The PDK used here is ASAP7 with modified .lib files: the timing, capacitance and power values were changed, while the .lef, .gds and wire RC files are unchanged. All results below are for the modified .lib, and differ from what the original PDK gives.

--- config.mk ---
export PLATFORM = asap7
export DESIGN_NAME = rpn_datapath
export DESIGN_NICKNAME = d
export VERILOG_FILES = /design/src/rtl/rpn_pkg.sv /design/src/rtl/rpn_alu.sv /design/src/rtl/rpn_datapath.sv
export SDC_FILE = /design/constraint.sdc
export NUM_CORES = 1
export LEC_CHECK = 0
export CAP_MARGIN = 20
export CORE_MARGIN = 0.75
export CORE_UTILIZATION = 58
export CORNER = TC
export DETAILED_ROUTE_END_ITERATION = 6
export DONT_BUFFER_PORTS = 1
export HOLD_SLACK_MARGIN = 6.0
export PLACE_DENSITY = 0.83
export SYNTH_ARGS = -nofsm -noshare
export SYNTH_HDL_FRONTEND = slang
export SYNTH_SLANG_ARGS = --single-unit
export TC_NLDM_LIB_FILES = /design/modified/asap7sc7p5t_AO_RVT_TT_nldm_211120.lib /design/modified/asap7sc7p5t_INVBUF_RVT_TT_nldm_220122.lib /design/modified/asap7sc7p5t_OA_RVT_TT_nldm_211120.lib /design/modified/asap7sc7p5t_SIMPLE_RVT_TT_nldm_211120.lib /design/modified/asap7sc7p5t_SEQ_RVT_TT_nldm_220123.lib
--- constraint.sdc ---
# times in ps, capacitances in fF
create_clock -name clk -period 750 [get_ports clk]
set_input_delay 37.5 -clock clk [delete_from_list [all_inputs] [get_ports clk]]
set_output_delay 37.5 -clock clk [all_outputs]
set_load 0.5 [all_outputs]
--- src/rtl/rpn_pkg.sv ---
// Shared types and flag bit positions for the reverse-polish calculator datapath.
package rpn_pkg;

    typedef enum logic [1:0] {
        OP_ADD = 2'b00,
        OP_SUB = 2'b01,
        OP_AND = 2'b10,
        OP_OR  = 2'b11
    } opcode_t;

    typedef enum logic {
        DISP_INPUT  = 1'b0,
        DISP_RESULT = 1'b1
    } disp_mode_t;

    localparam int FLAG_N = 3;
    localparam int FLAG_Z = 2;
    localparam int FLAG_C = 1;
    localparam int FLAG_V = 0;

endpackage

--- src/rtl/rpn_alu.sv ---
// Combinational ALU: add/sub/and/or with {N,Z,C,V} flags; results wrap at WIDTH bits.
module rpn_alu
    import rpn_pkg::*;
#(
    parameter int WIDTH = 16
) (
    input  logic [WIDTH-1:0] op_a,
    input  logic [WIDTH-1:0] op_b,
    input  opcode_t          opcode,
    output logic [WIDTH-1:0] result,
    output logic [3:0]       flags
);

    logic [WIDTH:0] sum;
    logic [WIDTH:0] diff;
    logic           carry;
    logic           ovf;

    assign sum  = {1'b0, op_a} + {1'b0, op_b};
    // the extra top bit of the widened difference is the unsigned borrow
    assign diff = {1'b0, op_a} - {1'b0, op_b};

    always_comb begin
        result = '0;
        carry  = 1'b0;
        ovf    = 1'b0;
        case (opcode)
            OP_ADD: begin
                result = sum[WIDTH-1:0];
                carry  = sum[WIDTH];
                ovf    = (op_a[WIDTH-1] == op_b[WIDTH-1]) && (sum[WIDTH-1] != op_a[WIDTH-1]);
            end
            OP_SUB: begin
                result = diff[WIDTH-1:0];
                carry  = diff[WIDTH];
                ovf    = (op_a[WIDTH-1] != op_b[WIDTH-1]) && (diff[WIDTH-1] != op_a[WIDTH-1]);
            end
            OP_AND:  result = op_a & op_b;
            default: result = op_a | op_b;
        endcase
    end

    always_comb begin
        flags         = '0;
        flags[FLAG_N] = result[WIDTH-1];
        flags[FLAG_Z] = (result == '0);
        flags[FLAG_C] = carry;
        flags[FLAG_V] = ovf;
    end

endmodule

--- src/rtl/rpn_datapath.sv ---
// Operand/result registers behind the RPN control FSM, plus the display-mode latch
// that stretches the one-cycle Show_Result pulse into a persistent result display.
//
// state       | meaning
// DISP_INPUT  | display echoes the switch bus
// DISP_RESULT | display holds the captured result until the next operand A load
module rpn_datapath
    import rpn_pkg::*;
#(
    parameter int WIDTH    = 16,
    parameter int OPCODE_W = 2
) (
    input  logic             clk,
    input  logic             reset,
    input  logic [WIDTH-1:0] in_Data,
    input  logic             in_LoadOpA,
    input  logic             in_LoadOpB,
    input  logic             in_LoadOpCode,
    input  logic             in_updateRes,
    input  logic             in_ToDisplaySel,
    output logic [WIDTH-1:0] out_Display,
    output logic [3:0]       out_Flags,
    output logic             out_ResultShown
);

    logic [WIDTH-1:0]    op_a;
    logic [WIDTH-1:0]    op_b;
    logic [OPCODE_W-1:0] op_code;
    logic [WIDTH-1:0]    result;
    logic [3:0]          flags;
    logic [WIDTH-1:0]    alu_result;
    logic [3:0]          alu_flags;
    disp_mode_t          mode;
    disp_mode_t          mode_next;

    rpn_alu #(.WIDTH(WIDTH)) u_alu (
        .op_a   (op_a),
        .op_b   (op_b),
        .opcode (opcode_t'(op_code)),
        .result (alu_result),
        .flags  (alu_flags)
    );

    always_ff @(posedge clk or negedge reset) begin
        if (!reset) begin
            op_a    <= '0;
            op_b    <= '0;
            op_code <= '0;
            result  <= '0;
            flags   <= '0;
        end else begin
            if (in_LoadOpA)    op_a    <= in_Data;
            if (in_LoadOpB)    op_b    <= in_Data;
            if (in_LoadOpCode) op_code <= in_Data[OPCODE_W-1:0];
            if (in_updateRes || in_ToDisplaySel) begin
                result <= alu_result;
                flags  <= alu_flags;
            end
        end
    end

    always_ff @(posedge clk or negedge reset) begin
        if (!reset) mode <= DISP_INPUT;
        else        mode <= mode_next;
    end

    // Show_Result takes priority over a simultaneous operand A load
    always_comb begin
        mode_next = mode;
        if (in_ToDisplaySel)  mode_next = DISP_RESULT;
        else if (in_LoadOpA)  mode_next = DISP_INPUT;
    end

    always_comb begin
        out_ResultShown = (mode == DISP_RESULT);
        out_Display     = out_ResultShown ? result : in_Data;
        out_Flags       = flags;
    end

endmodule

--- asap7_excerpts/config.mk ---
# Some lines of asap7/config.mk
# A value set with ?= is a default, which the design's own settings replace.
export DONT_USE_CELLS          = *x1p*_ASAP7* *xp*_ASAP7*
export DONT_USE_CELLS          += SDF* ICG*
export PLACE_DENSITY ?= 0.60
export MIN_ROUTING_LAYER       ?= M2
export MIN_CLK_ROUTING_LAYER   ?= M4
export MAX_ROUTING_LAYER       ?= M7
--- asap7_excerpts/tech.lef ---
# Some lines of asap7/lef/asap7_tech_1x_201209.lef
LAYER M2
  TYPE ROUTING ;
  DIRECTION HORIZONTAL ;
  WIDTH 0.018 ;
  PITCH 0.045 0.036 ;
END M2
LAYER M3
  TYPE ROUTING ;
  DIRECTION VERTICAL ;
  PITCH 0.036 ;
  WIDTH 0.018 ;
END M3
LAYER M4
  TYPE ROUTING ;
  DIRECTION HORIZONTAL ;
  PITCH 0.048 ;
  WIDTH 0.024 ;
END M4
LAYER M5
  TYPE ROUTING ;
  DIRECTION VERTICAL ;
  PITCH 0.048 ;
  WIDTH 0.024 ;
END M5
LAYER M6
  TYPE ROUTING ;
  DIRECTION HORIZONTAL ;
  PITCH 0.064 ;
  WIDTH 0.032 ;
END M6
LAYER M7
  TYPE ROUTING ;
  DIRECTION VERTICAL ;
  PITCH 0.064 ;
  WIDTH 0.032 ;
  TYPE ROUTING ;
  DIRECTION VERTICAL ;
END M7
# Some lines of asap7/lef/asap7sc7p5t_28_R_1x_220121a.lef
SITE asap7sc7p5t
  CLASS CORE ;
  SIZE 0.054 BY 0.270 ;
END asap7sc7p5t
--- asap7_excerpts/setRC.tcl ---
# Some lines of asap7/setRC.tcl
# kohm/um and fF/um, for estimates until the routed wires are extracted.
set_layer_rc -layer M2 -resistance 4.62311E-02 -capacitance 1.84542E-01
set_layer_rc -layer M3 -resistance 3.63251E-02 -capacitance 1.53955E-01
set_layer_rc -layer M4 -resistance 2.03083E-02 -capacitance 1.89434E-01
set_layer_rc -layer M5 -resistance 1.93005E-02 -capacitance 1.71593E-01
set_layer_rc -layer M6 -resistance 1.18619E-02 -capacitance 1.76146E-01
set_layer_rc -layer M7 -resistance 1.25311E-02 -capacitance 1.47030E-01
set_wire_rc -signal -resistance 3.23151E-02 -capacitance 1.73323E-01
set_wire_rc -clock -resistance 5.13971E-02 -capacitance 1.44549E-01
--- asap7_excerpts/modified/cells.lib ---
/* Modified .lib (not the original ASAP7 values) */
/* An excerpt, not the whole library; the values are the modified ones that the flow read. Cells:
   for some kinds of gate, the type with the most total area after synthesis of the first run. Some
   cells of the worst setup path after layout of the first run are included. Some of that path's
   arcs have their delay table, with only the index points near the path's slews and loads. Where
   several tables fit an arc's edges, the slowest sets its delay; tables that set no delay on this
   path are left out. Further tables are examples, with their first few index points only. All files
   have the units and conditions of the first. Other cells, attributes and tables are omitted. */
/* /design/modified/asap7sc7p5t_AO_RVT_TT_nldm_211120.lib (modified) */
library (asap7sc7p5t_AO_RVT_TT_nldm_211120) {
  delay_model : table_lookup;
  capacitive_load_unit (1,ff);
  leakage_power_unit : "1pW";
  time_unit : "1ps";
  voltage_unit : "1V";
  nom_voltage : 0.7;
  lu_table_template (delay_template_7x7_x1) {
    variable_1 : input_net_transition;
    variable_2 : total_output_net_capacitance;
  }
  power_lut_template (power_template_7x7_x1) {
    variable_1 : input_transition_time;
    variable_2 : total_output_net_capacitance;
  }
  cell (AO21x1_ASAP7_75t_R) {
    area : 0.08748;
    leakage_power () {
      value : 67.9465;
    }
    pin (Y) {
      direction : output;
      function : "(A1 * A2) + (B)";
      internal_power () {
        related_pin : "B";
        when : "(!A1 * !A2)";
        rise_power (power_template_7x7_x1) {
          index_1 ("5, 10, 20");
          index_2 ("0.72, 1.44");
          values ( \
            "0.0869219, 0.0904084", \
            "0.0833443, 0.0866338", \
            "0.079839, 0.0826113" \
          );
        }
      }
    }
    pin (A1) {
      direction : input;
      capacitance : 0.606067;
    }
    pin (A2) {
      direction : input;
      capacitance : 0.621322;
    }
    pin (B) {
      direction : input;
      capacitance : 0.622103;
    }
  }
  cell (AO32x1_ASAP7_75t_R) {
    area : 0.11664;
    pin (Y) {
      direction : output;
      function : "(A1 * A2 * A3) + (B1 * B2)";
      timing () {
        related_pin : "A3";
        timing_sense : positive_unate;
        timing_type : combinational;
        when : "(A1 * A2 * B1 * !B2)";
        cell_rise (delay_template_7x7_x1) {
          index_1 ("5, 10, 20, 40");
          index_2 ("0.72, 1.44");
          values ( \
            "40.2832, 46.8722", \
            "42.0621, 48.6469", \
            "45.147, 51.7191", \
            "50.3979, 57.0399" \
          );
        }
      }
    }
    pin (A1) {
      direction : input;
      capacitance : 0.547615;
    }
    pin (A2) {
      direction : input;
      capacitance : 0.45439;
    }
    pin (A3) {
      direction : input;
      capacitance : 0.507206;
    }
    pin (B1) {
      direction : input;
      capacitance : 0.482926;
    }
    pin (B2) {
      direction : input;
      capacitance : 0.437235;
    }
  }
}
/* /design/modified/asap7sc7p5t_INVBUF_RVT_TT_nldm_220122.lib (modified) */
library (asap7sc7p5t_INVBUF_RVT_TT_nldm_211120) {
  lu_table_template (delay_template_7x7_x1) {
    variable_1 : input_net_transition;
    variable_2 : total_output_net_capacitance;
  }
  cell (BUFx2_ASAP7_75t_R) {
    area : 0.0729;
    leakage_power () {
      value : 72.3058;
    }
    pin (Y) {
      direction : output;
      function : "A";
      timing () {
        related_pin : "A";
        timing_sense : positive_unate;
        timing_type : combinational;
        cell_rise (delay_template_7x7_x1) {
          index_1 ("5, 10, 20");
          index_2 ("1.44, 2.88");
          values ( \
            "26.9084, 32.1767", \
            "29.733, 34.8906", \
            "34.8661, 40.0586" \
          );
        }
      }
    }
    pin (A) {
      direction : input;
      capacitance : 0.480851;
    }
  }
  cell (INVx1_ASAP7_75t_R) {
    area : 0.04374;
    leakage_power () {
      value : 36.8343;
    }
    pin (Y) {
      direction : output;
      function : "!A";
      timing () {
        related_pin : "A";
        timing_sense : negative_unate;
        timing_type : combinational;
        cell_rise (delay_template_7x7_x1) {
          index_1 ("5, 10");
          index_2 ("0.72, 1.44");
          values ( \
            "7.94322, 11.3174", \
            "10.0043, 13.3583" \
          );
        }
      }
    }
    pin (A) {
      direction : input;
      capacitance : 0.750113;
    }
  }
}
/* /design/modified/asap7sc7p5t_OA_RVT_TT_nldm_211120.lib (modified) */
library (asap7sc7p5t_OA_RVT_TT_nldm_211120) {
  lu_table_template (delay_template_7x7_x1) {
    variable_1 : input_net_transition;
    variable_2 : total_output_net_capacitance;
  }
  cell (OA21x2_ASAP7_75t_R) {
    area : 0.10206;
    leakage_power () {
      value : 78.2417;
    }
    pin (Y) {
      direction : output;
      function : "(A1 * B) + (A2 * B)";
      timing () {
        related_pin : "A2";
        timing_sense : positive_unate;
        timing_type : combinational;
        cell_fall (delay_template_7x7_x1) {
          index_1 ("10, 20");
          index_2 ("1.44, 2.88");
          values ( \
            "35.1579, 40.0082", \
            "39.5688, 44.4172" \
          );
        }
      }
    }
    pin (A1) {
      direction : input;
      capacitance : 0.549137;
    }
    pin (A2) {
      direction : input;
      capacitance : 0.579042;
    }
    pin (B) {
      direction : input;
      capacitance : 0.566927;
    }
  }
}
/* /design/modified/asap7sc7p5t_SIMPLE_RVT_TT_nldm_211120.lib (modified) */
library (asap7sc7p5t_SIMPLE_RVT_TT_nldm_211120) {
  lu_table_template (delay_template_7x7_x1) {
    variable_1 : input_net_transition;
    variable_2 : total_output_net_capacitance;
  }
  power_lut_template (power_template_7x7_x1) {
    variable_1 : input_transition_time;
    variable_2 : total_output_net_capacitance;
  }
  cell (AND2x2_ASAP7_75t_R) {
    area : 0.08748;
    leakage_power () {
      value : 86.8759;
    }
    pin (Y) {
      direction : output;
      function : "(A * B)";
      timing () {
        related_pin : "A";
        timing_sense : positive_unate;
        timing_type : combinational;
        cell_fall (delay_template_7x7_x1) {
          index_1 ("40, 80, 160");
          index_2 ("1.44, 2.88");
          values ( \
            "37.831, 41.6088", \
            "49.5713, 53.6278", \
            "66.1089, 70.5987" \
          );
        }
      }
      internal_power () {
        related_pin : "B";
        rise_power (power_template_7x7_x1) {
          index_1 ("5, 10");
          index_2 ("1.44, 2.88");
          values ( \
            "0.171595, 0.179364", \
            "0.168281, 0.175964" \
          );
        }
      }
    }
    pin (A) {
      direction : input;
      capacitance : 0.618657;
    }
    pin (B) {
      direction : input;
      capacitance : 0.673692;
    }
  }
  cell (FAx1_ASAP7_75t_R) {
    area : 0.20412;
    pin (CON) {
      direction : output;
      function : "(!A * !B) + (!A * !CI) + (!B * !CI)";
      timing () {
        related_pin : "CI";
        timing_sense : negative_unate;
        timing_type : combinational;
        when : "(!A * B)";
        cell_rise (delay_template_7x7_x1) {
          index_1 ("20, 40");
          index_2 ("0.72, 1.44");
          values ( \
            "35.3282, 44.3437", \
            "45.1085, 54.4434" \
          );
        }
      }
    }
    pin (SN) {
      direction : output;
      function : "(A * B * !CI) + (A * !B * CI) + (!A * B * CI) + (!A * !B * !CI)";
    }
    pin (A) {
      direction : input;
      capacitance : 2.00966;
    }
    pin (B) {
      direction : input;
      capacitance : 2.19638;
    }
    pin (CI) {
      direction : input;
      capacitance : 1.64391;
    }
  }
  cell (MAJx2_ASAP7_75t_R) {
    area : 0.13122;
    leakage_power () {
      value : 82.5892;
    }
    pin (Y) {
      direction : output;
      function : "(A * B) + (A * C) + (B * C)";
    }
    pin (A) {
      direction : input;
      capacitance : 0.65738;
    }
    pin (B) {
      direction : input;
      capacitance : 1.24048;
    }
    pin (C) {
      direction : input;
      capacitance : 1.05491;
    }
  }
  cell (NAND2x1_ASAP7_75t_R) {
    area : 0.08748;
    leakage_power () {
      value : 62.9525;
    }
    pin (Y) {
      direction : output;
      function : "(!A) + (!B)";
      timing () {
        related_pin : "A";
        timing_sense : negative_unate;
        timing_type : combinational;
        cell_rise (delay_template_7x7_x1) {
          index_1 ("5, 10, 20");
          index_2 ("0.72, 1.44, 2.88");
          values ( \
            "11.9337, 15.3425, 21.9912", \
            "13.9064, 17.4271, 24.0536", \
            "18.1133, 21.5677, 28.2763" \
          );
        }
      }
    }
    pin (A) {
      direction : input;
      capacitance : 1.26743;
    }
    pin (B) {
      direction : input;
      capacitance : 1.26762;
    }
  }
  cell (NOR2x1_ASAP7_75t_R) {
    area : 0.08748;
    leakage_power () {
      value : 48.4171;
    }
    pin (Y) {
      direction : output;
      function : "(!A * !B)";
      timing () {
        related_pin : "A";
        timing_sense : negative_unate;
        timing_type : combinational;
        cell_rise (delay_template_7x7_x1) {
          index_1 ("5, 10");
          index_2 ("0.72, 1.44");
          values ( \
            "12.7247, 16.5714", \
            "14.7862, 18.6633" \
          );
        }
      }
    }
    pin (A) {
      direction : input;
      capacitance : 0.981333;
    }
    pin (B) {
      direction : input;
      capacitance : 0.996836;
    }
  }
  cell (OR3x1_ASAP7_75t_R) {
    area : 0.08748;
    leakage_power () {
      value : 77.0535;
    }
    pin (Y) {
      direction : output;
      function : "(A) + (B) + (C)";
    }
    pin (A) {
      direction : input;
      capacitance : 0.621084;
    }
    pin (B) {
      direction : input;
      capacitance : 0.580715;
    }
    pin (C) {
      direction : input;
      capacitance : 0.581015;
    }
  }
  cell (OR4x1_ASAP7_75t_R) {
    area : 0.10206;
    pin (Y) {
      direction : output;
      function : "(A) + (B) + (C) + (D)";
      timing () {
        related_pin : "A";
        timing_sense : positive_unate;
        timing_type : combinational;
        cell_fall (delay_template_7x7_x1) {
          index_1 ("10, 20, 40");
          index_2 ("1.44, 2.88");
          values ( \
            "71.0314, 83.8559", \
            "75.5694, 88.3431", \
            "86.6346, 99.3084" \
          );
        }
      }
    }
    pin (A) {
      direction : input;
      capacitance : 0.625984;
    }
    pin (B) {
      direction : input;
      capacitance : 0.579448;
    }
    pin (C) {
      direction : input;
      capacitance : 0.575166;
    }
    pin (D) {
      direction : input;
      capacitance : 0.595594;
    }
  }
  cell (TIEHIx1_ASAP7_75t_R) {
    area : 0.04374;
    leakage_power () {
      value : 0.596246;
    }
    pin (H) {
      direction : output;
      function : "1";
    }
  }
  cell (XNOR2x2_ASAP7_75t_R) {
    area : 0.16038;
    leakage_power () {
      value : 165.576;
    }
    pin (Y) {
      direction : output;
      function : "(A * B) + (!A * !B)";
      timing () {
        related_pin : "A";
        timing_sense : positive_unate;
        timing_type : combinational;
        when : "B";
        cell_rise (delay_template_7x7_x1) {
          index_1 ("5, 10, 20");
          index_2 ("1.44, 2.88, 5.76");
          values ( \
            "37.0912, 43.3509, 54.1007", \
            "39.0469, 45.3057, 56.0577", \
            "42.8547, 49.0928, 59.8048" \
          );
        }
      }
    }
    pin (A) {
      direction : input;
      capacitance : 0.87539;
    }
    pin (B) {
      direction : input;
      capacitance : 0.846313;
    }
  }
}
/* /design/modified/asap7sc7p5t_SEQ_RVT_TT_nldm_220123.lib (modified) */
library (asap7sc7p5t_SEQ_RVT_TT_nldm_220123) {
  lu_table_template (delay_template_7x7) {
    variable_1 : input_net_transition;
    variable_2 : total_output_net_capacitance;
  }
  power_lut_template (passive_power_template_7x1) {
    variable_1 : input_transition_time;
  }
  cell (DFFASRHQNx1_ASAP7_75t_R) {
    area : 0.37908;
    leakage_power () {
      value : 187.561;
    }
    pin (QN) {
      direction : output;
      function : "IQN";
      timing () {
        related_pin : "CLK";
        timing_sense : non_unate;
        timing_type : rising_edge;
        cell_fall (delay_template_7x7) {
          index_1 ("40, 80, 160");
          index_2 ("2.88, 5.76");
          values ( \
            "88.1105, 103.293", \
            "97.4, 112.586", \
            "110.067, 125.254" \
          );
        }
      }
    }
    pin (CLK) {
      direction : input;
      capacitance : 0.439754;
      internal_power () {
        when : "(!D * !RESETN * !SETN * !QN)";
        rise_power (passive_power_template_7x1) {
          index_1 ("5, 10");
          values ( \
            "0.173559, 0.17167" \
          );
        }
      }
    }
    pin (D) {
      direction : input;
      capacitance : 0.533595;
    }
    pin (RESETN) {
      direction : input;
      capacitance : 0.7028;
    }
    pin (SETN) {
      direction : input;
      capacitance : 1.02548;
    }
    ff (IQN,IQNN) {
      clear : "!SETN";
      clocked_on : "CLK";
      next_state : "!D";
      preset : "!RESETN";
    }
  }
}
# results with the modified .lib
== Cells and area after synthesis of the first run, for the excerpt's cell types ==
Cells by type
  DFFASRHQNx1: number 54, area of all instances 20.470 µm²
  AO21x1: number 81, area of all instances 7.086 µm²
  AND2x2: number 59, area of all instances 5.161 µm²
  NOR2x1: number 47, area of all instances 4.112 µm²
  MAJx2: number 23, area of all instances 3.018 µm²
  BUFx2: number 40, area of all instances 2.916 µm²
  OA21x2: number 27, area of all instances 2.756 µm²
  XNOR2x2: number 14, area of all instances 2.245 µm²
  OR3x1: number 23, area of all instances 2.012 µm²
  INVx1: number 36, area of all instances 1.575 µm²
  NAND2x1: number 15, area of all instances 1.312 µm²
  FAx1: number 3, area of all instances 0.612 µm²
  OR4x1: number 5, area of all instances 0.510 µm²
  AO32x1: number 4, area of all instances 0.467 µm²
  TIEHIx1: number 1, area of all instances 0.044 µm²
  other types (25): number 139, area of all instances 16.840 µm²
  all cells: number 571, area of all instances 71.136 µm²

== Slew, load and delay along the final worst setup path of the first run ==
Loads are pin plus wire capacitance. Wire resistance can move a delay away from a plain table lookup.
Launch
  path type: register -> register
  launch clock arrival: 98.1 ps
Arcs
  DFFASRHQNx1: arc CLK to QN, transitions rise to fall, input wire delay 0.0 ps, slew at the input 48.4 ps, load capacitance 3.41 fF, cell delay 92.6 ps
  OA222x2: arc C2 to Y, transitions fall to fall, input wire delay 0.7 ps, slew at the input 48.3 ps, load capacitance 0.74 fF, cell delay 57.1 ps
  OR3x1: arc B to Y, transitions fall to fall, input wire delay 0.1 ps, slew at the input 16.0 ps, load capacitance 1.42 fF, cell delay 64.8 ps
  OA21x2: arc A1 to Y, transitions fall to fall, input wire delay 0.2 ps, slew at the input 32.5 ps, load capacitance 1.45 fF, cell delay 42.7 ps
  OA21x2: arc A2 to Y, transitions fall to fall, input wire delay 0.1 ps, slew at the input 16.3 ps, load capacitance 1.92 fF, cell delay 39.4 ps
  OR4x1: arc A to Y, transitions fall to fall, input wire delay 0.3 ps, slew at the input 18.5 ps, load capacitance 1.50 fF, cell delay 75.4 ps
  AO21x1: arc A1 to Y, transitions fall to fall, input wire delay 0.1 ps, slew at the input 38.2 ps, load capacitance 1.80 fF, cell delay 59.2 ps
  MAJx2: arc C to Y, transitions fall to fall, input wire delay 0.1 ps, slew at the input 31.0 ps, load capacitance 1.15 fF, cell delay 51.6 ps
  MAJx2: arc C to Y, transitions fall to fall, input wire delay 0.1 ps, slew at the input 20.3 ps, load capacitance 2.32 fF, cell delay 51.7 ps
  FAx1: arc CI to CON, transitions fall to rise, input wire delay 0.2 ps, slew at the input 26.2 ps, load capacitance 0.63 fF, cell delay 37.3 ps
  FAx1: arc CON to SN, transitions rise to fall, input wire delay 0.0 ps, slew at the input 80.0 ps, load capacitance 0.80 fF, cell delay 37.5 ps
  AND2x2: arc A to Y, transitions fall to fall, input wire delay 0.1 ps, slew at the input 62.1 ps, load capacitance 1.01 fF, cell delay 43.1 ps
  OAI21x1: arc A2 to Y, transitions fall to rise, input wire delay 0.1 ps, slew at the input 13.2 ps, load capacitance 0.45 fF, cell delay 16.0 ps
  OA211x2: arc C to Y, transitions rise to rise, input wire delay 0.0 ps, slew at the input 21.4 ps, load capacitance 1.38 fF, cell delay 42.3 ps
  AND5x1: arc D to Y, transitions rise to rise, input wire delay 0.1 ps, slew at the input 22.4 ps, load capacitance 0.63 fF, cell delay 50.1 ps
  AO32x1: arc A3 to Y, transitions rise to rise, input wire delay 0.0 ps, slew at the input 19.6 ps, load capacitance 0.59 fF, cell delay 43.8 ps
End of the path
  data arrival time: 905.0 ps
  required time: 826.6 ps
  slack: -78.4 ps

# results with the modified .lib
==> results.sh, run 1 <==
export IMPL_yosysTopAreaCell="DFFASRHQNx1"
export IMPL_synth_area_leaders="DFFASRHQNx1, AO21x1, AND2x2"
export IMPL_async_reset_ff_frac=1.00
export IMPL_layout_min_cycle_time_ps=828
export IMPL_dpl_hpwl_um=1170
export IMPL_syn2layout_area_growth_pct=16.0
export IMPL_yosysMostFrequentCell="AO21x1"
export IMPL_cts_path_max_buffers=2
export IMPL_drt_iter0_markers=126
export IMPL_grt_first_pass_wirelength_um=2620
export IMPL_pre_cts_slack_ps=-64.5
export IMPL_cts_root_buf="BUFx4"
export IMPL_avgSynthCellArea_um2=0.125
export IMPL_grt_use_total=0.125
export IMPL_slew_violations=0
export IMPL_crit_buf_inv=0
export IMPL_critPathLaunchType="flop"
export IMPL_drc=0
export IMPL_crit_path_cell_trace="OA222x2 > OR3x1 > OA21x2 > OA21x2 > OR4x1 > AO21x1 > MAJx2 > MAJx2 > FAx1 > AND2x2 > OAI21x1 > OA211x2 > AND5x1 > AO32x1"
export IMPL_cp_startpoint="op_b[2]"
export IMPL_ant_nets=0
export IMPL_die_w_um=12.6
export IMPL_report_final_hold_viol_count=0
export IMPL_endpoint_kind="flop"
export IMPL_h_tree_depth=2
export IMPL_clock_skew_ps=6.28
export IMPL_hp_class="input port to flop"
export IMPL_cts_tree="done"
export IMPL_first_pass_iters=4
export IMPL_initial_core_util=0.598
export IMPL_synth_top_area_share=0.288
export IMPL_power_density_nw_per_um2=3150
export IMPL_chipHeight_um=12.6
export IMPL_drive_gt1_frac=0.438
export IMPL_rsz0062_at_grt="yes"
export IMPL_cap_violations=0
export IMPL_whs_path_depth=3
export IMPL_cts_made_buffers=5
export IMPL_path_clk_slew_ps=48
export IMPL_clkLatencyLatePin_ps=98
export IMPL_fp_coreArea_um2=119
export IMPL_path_class="flop to flop"
export IMPL_gr_total_overflow=0
export IMPL_outcome="complete, but fails checks"
export IMPL_nets=731
export IMPL_r2r_slack_ps=-78
export IMPL_place_gp_congestion=0.611
export IMPL_critPathMaxFanout=5
export IMPL_slowest_delay_ps=93
export IMPL_wl_um=1630
export IMPL_fillers=602
export IMPL_r2r_start="op_b[2]"
export IMPL_min_to="op_code[1]"
export IMPL_finalSetupViolations=2
export IMPL_io_buffers=0
export IMPL_clkSinkCount=54
export IMPL_yosys_top_cells_count="AO21x1, AND2x2, DFFASRHQNx1"
export IMPL_synthFlopType="DFFASRHQNx1"
export IMPL_period_share=1.10
export IMPL_rows=40
export IMPL_grt_pass1_vias=5461
export IMPL_ys_seq_area_frac=0.288
export IMPL_violations="setup timing"
export IMPL_syn_area_um2=71.1
export IMPL_slew_headroom=0.226
export IMPL_viasPerCell=7.39
export IMPL_cp_required_ps=827
export IMPL_wl_per_cell_um=2.08
export IMPL_tightest_slew_ps=248
export IMPL_grt_max_degree=55
export IMPL_max_freq_mhz=1210
export IMPL_dieArea_um2=158
export IMPL_ir_worst_vdd_mv=1.96
export IMPL_worst_path_dominant_cell_family="compound AO/OA/AOI/OAI gates"
export IMPL_p_leak_nw=33.8
export IMPL_setup_ws_ps=-78.4
export IMPL_ys_seq_elements=54
export IMPL_io_pins=44
export IMPL_diodes=0
export IMPL_total_power_mw=0.260
export IMPL_cp_slowest_cell="DFFASRHQNx1"
export IMPL_yosys_warnings=1
export IMPL_synthDistinctLibCells=40
export IMPL_synthCells=571
export IMPL_worstRegToRegCells=14
export IMPL_worstReg2RegEnd="out_Flags[2]"
export IMPL_worstHoldStart="in_LoadOpCode"
export IMPL_cp_arrival_ps=905
export IMPL_vias=5810
kinds of logic (layout without fill, tap and decap cells):
family / Yosys count / after routing / share of synthesized area
compound gates: 183 / 183 / 0.279
flops: 54 / 54 / 0.288
fa+ha+maj: 26 / 26 / 0.0510
simple gates: 195 / 195 / 0.247
xor+xnor: 24 / 24 / 0.0545
buf+inv: 88 / 170 / 0.0799
other cells: 1 / 54 / 0.000615
flip-flops by register name, summed over array words and instances, names as in the netlist:
signal,count
out_Flags,3
op_a,16
out_ResultShown,1
op_code,2
op_b,16
result,16
area by class of cell:
type / instances / area [um2] / share of cell area
Tap cell: 80 / 2.33 / 0.0283
Multi-Input combinational cell: 428 / 44.9 / 0.544
Clock inverter: 3 / 0.219 / 0.00265
Inverter: 38 / 1.69 / 0.0205
Tie cell: 54 / 2.36 / 0.0286
Sequential cell: 54 / 20.5 / 0.248
Timing Repair Buffer: 124 / 10.0 / 0.122
Clock buffer: 5 / 0.510 / 0.00618
where the power goes:
group | internal (mW) | total (mW) | switching, mW
combinational | 0.0696 | 0.154 | 0.0844
clock | 0.00987 | 0.0380 | 0.0281
sequential | 0.0543 | 0.0681 | 0.0139
per-layer routing:
layer  global-route usage  wire (um)  vias to the layer above  part of all wire
M7                      0          0                        -                 0
M6                      0          3                        0            0.0018
M5                 0.0235         39                        3             0.024
M4                 0.0308        203                       55              0.12
M3                  0.276        861                      430              0.53
M2                  0.272        524                     3142              0.32
M1                      -          -                     2180                 -
cells in the final DEF (no fill, tap or decap), types with 2 or more instances in the layout:
cell / synthesis / routed
AND2x2: 59 / 59
AND3x1: 18 / 18
AND4x1: 4 / 4
AND5x1: 2 / 2
AO21x1: 81 / 81
AO221x1: 7 / 7
AO22x1: 4 / 4
AO32x1: 4 / 4
AOI211x1: 2 / 2
AOI21x1: 21 / 21
AOI221x1: 3 / 3
BUFx2: 40 / 64
BUFx3: 6 / 58
BUFx4: 0 / 5
BUFx6f: 3 / 2
DFFASRHQNx1: 54 / 54
FAx1: 3 / 3
INVx1: 36 / 36
INVx2: 2 / 3
MAJx2: 23 / 23
NAND2x1: 15 / 15
NAND3x1: 3 / 3
NOR2x1: 47 / 47
OA211x2: 14 / 14
OA21x2: 27 / 27
OA222x2: 6 / 6
OA22x2: 5 / 5
OAI21x1: 6 / 6
OR2x2: 17 / 17
OR3x1: 23 / 23
OR4x1: 5 / 5
TIEHIx1: 1 / 54
XNOR2x1: 2 / 2
XNOR2x2: 14 / 14
XOR2x2: 8 / 8
worst min-delay path, stage by stage:
cell and delay [ps]:
BUFx2 30, AO21x1 39, BUFx2 31
what timing repair did:
action,in CTS,in global routing
pin swaps,1,3
setup buffers,2,0
endpoints found under the hold margin,91,0
hold buffers,66,0
setup endpoints to repair,2,2
how the worst max path moves through the flow:
stage / endpoint / slack [ps] / cells past startpoint
final: out_Flags[2] / -78 / 14
after global routing: out_Flags[2] / -96 / 14
after CTS: out_Flags[2] / -74 / 14
after detailed placement: out_Flags[2] / -64 / 14
after global placement: out_Flags[2] / -57 / 14
after floorplan: out_Flags[2] / -95 / 14
per-stage QoR:
step                cell area, um2  cells  hold slack, ps  TNS (ps)  utilization
floorplan                     73.5    624            13.6      -148            -
global placement              76.7    710            15.2     -79.5        0.645
detailed placement            76.7    710            15.1     -95.2        0.645
CTS                           82.6    786            11.2      -142        0.694
global route                  82.6    786            12.1      -179        0.694
finish                        82.6    786            16.2      -145        0.694
No activity file was read; power rests on OpenSTA's default activity.
==> run 2: changes to the inputs <==
==> constraint.sdc (replaced) <==
# times in ps, capacitances in fF
create_clock -name clk -period 750 [get_ports clk]
set_input_delay 150 -clock clk [delete_from_list [all_inputs] [get_ports clk]]
set_output_delay 150 -clock clk [all_outputs]
set_load 0.5 [all_outputs]
# results with the modified .lib
==> run 2 against run 1 <==
  * The run still ends with setup timing unresolved
  * Register-to-register slack better by 7 ps
  * Final area down 5.8%
  * Wire length down 4.8%
  * Global-route usage down 0.56 points
  * Largest power group unchanged
  * Maximum frequency up 0.83%
  * Combinational power down 7%
  * Non-clock buffer count down 65
  * Sequential power up 2%
  * Setup slack better by 6.8 ps
  * Worst hold slack worse by 2.0 ps
  * Count of clock-buffer cells in the layout unchanged
  * Die area unchanged
==> results.sh, run 2 (synthesis gave the netlist of run 1 again) <==
export IMPL_grt_use_total=0.119
export IMPL_grt_max_degree=55
export IMPL_clkLatencyLatePin_ps=99
export IMPL_final_common_cell="AO21x1"
export IMPL_period_share=1.10
export IMPL_cts_made_buffers=5
export IMPL_wl_per_cell_um=2.15
export IMPL_cap_violations=0
export IMPL_die_w_um=12.6
export IMPL_slew_violations=0
export IMPL_critPathLaunchType="flop"
export IMPL_cp_required_ps=829
export IMPL_crit_path_cell_trace="OA222x2 > OR3x1 > OA21x2 > OA21x2 > OR4x1 > AO21x1 > MAJx2 > MAJx2 > FAx1 > AND2x2 > OAI21x1 > OA211x2 > AND5x1 > AO32x1"
export IMPL_dpl_hpwl_um=1200
export IMPL_drt_iter0_markers=204
export IMPL_cts_path_max_buffers=2
export IMPL_power_internal_mw=0.131
export IMPL_final_area_um2=77.8
export IMPL_layout_min_cycle_time_ps=822
export IMPL_cp_arrival_ps=901
export IMPL_rows=40
export IMPL_io_pins=44
export IMPL_mostFrequentLayoutCells="AO21x1, AND2x2, BUFx3"
export IMPL_syn2layout_area_growth_pct=9.30
export IMPL_dpl_instance_area_um2=76.7
export IMPL_first_pass_iters=4
export IMPL_whs_ps=14.2
export IMPL_endpoint_kind="flop"
export IMPL_clkSinkCount=54
export IMPL_wl_um=1550
export IMPL_vias=5531
export IMPL_cts_tree="done"
export IMPL_power_density_nw_per_um2=3260
export IMPL_grt_first_pass_wirelength_um=2500
export IMPL_outcome="complete, but fails checks"
export IMPL_setup_ws_ps=-71.5
export IMPL_hp_class="input port to async pin"
export IMPL_ir_worst_vdd_mv=1.70
export IMPL_fp_coreArea_um2=119
export IMPL_dieArea_um2=158
export IMPL_nets=666
export IMPL_cts_root_buf="BUFx4"
export IMPL_p_comb_frac=0.564
export IMPL_report_final_hold_viol_count=0
export IMPL_r2r_start="op_b[2]"
export IMPL_finalSetupViolations=2
export IMPL_gr_total_overflow=0
export IMPL_slowest_delay_ps=88
export IMPL_diodes=0
export IMPL_rsz0062_at_grt="yes"
export IMPL_slew_headroom=0.402
export IMPL_h_tree_depth=2
export IMPL_viasPerCell=7.67
export IMPL_place_gp_congestion=0.602
export IMPL_path_clk_slew_ps=51
export IMPL_initial_core_util=0.598
export IMPL_p_clk_frac=0.162
export IMPL_violations="setup timing"
export IMPL_max_freq_mhz=1220
export IMPL_critPathMaxFanout=4
export IMPL_grt_pass1_vias=5055
export IMPL_p_leak_nw=31.3
export IMPL_cts_resized=0
export IMPL_seqPwrFrac=0.274
export IMPL_tightest_slew_ps=191
export IMPL_cp_slowest_cell="DFFASRHQNx1"
export IMPL_drc=0
export IMPL_reg_top3="op_a: 16 flops, op_b: 16 flops, result: 16 flops"
export IMPL_swShare=0.484
export IMPL_cp_startpoint="op_b[2]"
export IMPL_path_class="flop to flop"
export IMPL_drive_gt1_frac=0.381
export IMPL_clock_skew_ps=7.99
export IMPL_chipHeight_um=12.6
export IMPL_p_switching_mw=0.122
export IMPL_io_buffers=0
export IMPL_ant_nets=0
[run 2: per-layer routing]
| layer | wire, um | track usage | up-vias |
|---|---|---|---|
| M5 | 46 | 0.0219 | 0 |
| M1 | - | - | 2049 |
| M3 | 797 | 0.256 | 400 |
| M7 | 0 | 0 | - |
| M4 | 190 | 0.0229 | 53 |
| M6 | 0 | 0 | 0 |
| M2 | 518 | 0.275 | 3029 |
[run 2: area by class of cell]
type                            instances  area, um2
Sequential cell                        54       20.5
Fill cell                             642       41.2
Inverter                               38       1.69
Tap cell                               80       2.33
Clock buffer                            5      0.510
Multi-Input combinational cell        428       44.9
Clock inverter                          3      0.292
Timing Repair Buffer                   59       5.16
Tie cell                               54       2.36
[run 2: final timing paths]
path	to	slack, ps	depth (start not counted)
worst max-delay path	out_Flags[2]	-72	14
worst min-delay path	result[4]	14	0
worst max register to register	out_Flags[2]	-72	14
worst min register to register	result[1]	79	1
max in group asynchronous	result[3]	707	0
min in group clk	out_ResultShown	52	1
[run 2: worst max-delay path: cells and delay by family, from the launching register on]
family | cells | cell delay, ps
AOI/OAI and AO/OA | 7 | 300
and+or+nand+nor | 4 | 232
DFF | 1 | 88
adders and majority gates | 3 | 179
[run 2: metrics by stage]
step,setup WS [ps],TNS (ps),utilization,total power [mW],std cells
2_1_floorplan,-95.1,-148,-,0.191,624
3_3_place_gp,-55.7,-78.5,0.645,0.209,710
3_5_place_dp,-67.3,-101,0.645,0.212,710
4_1_cts,-70.1,-135,0.654,0.252,721
5_1_grt,-97.8,-187,0.654,0.264,721
6_report,-71.5,-139,0.654,0.253,721
[run 2: what timing repair did]
action                                 4_1_cts  5_1_grt
hold buffers                                 0        0
setup buffers                                3        0
setup endpoints to repair                    2        2
pin swaps                                    1        0
endpoints found under the hold margin        0        0
[run 2: power groups by stage]
| stage | clock (mW) | sequential, mW | combinational, mW |
|---|---|---|---|
| after detailed placement | 0 | 0.0710 | 0.141 |
| final | 0.0410 | 0.0693 | 0.143 |
| after CTS | 0.0414 | 0.0693 | 0.142 |
| after global placement | 0 | 0.0703 | 0.139 |
| after floorplan | 0 | 0.0631 | 0.128 |
| after global routing | 0.0438 | 0.0706 | 0.149 |
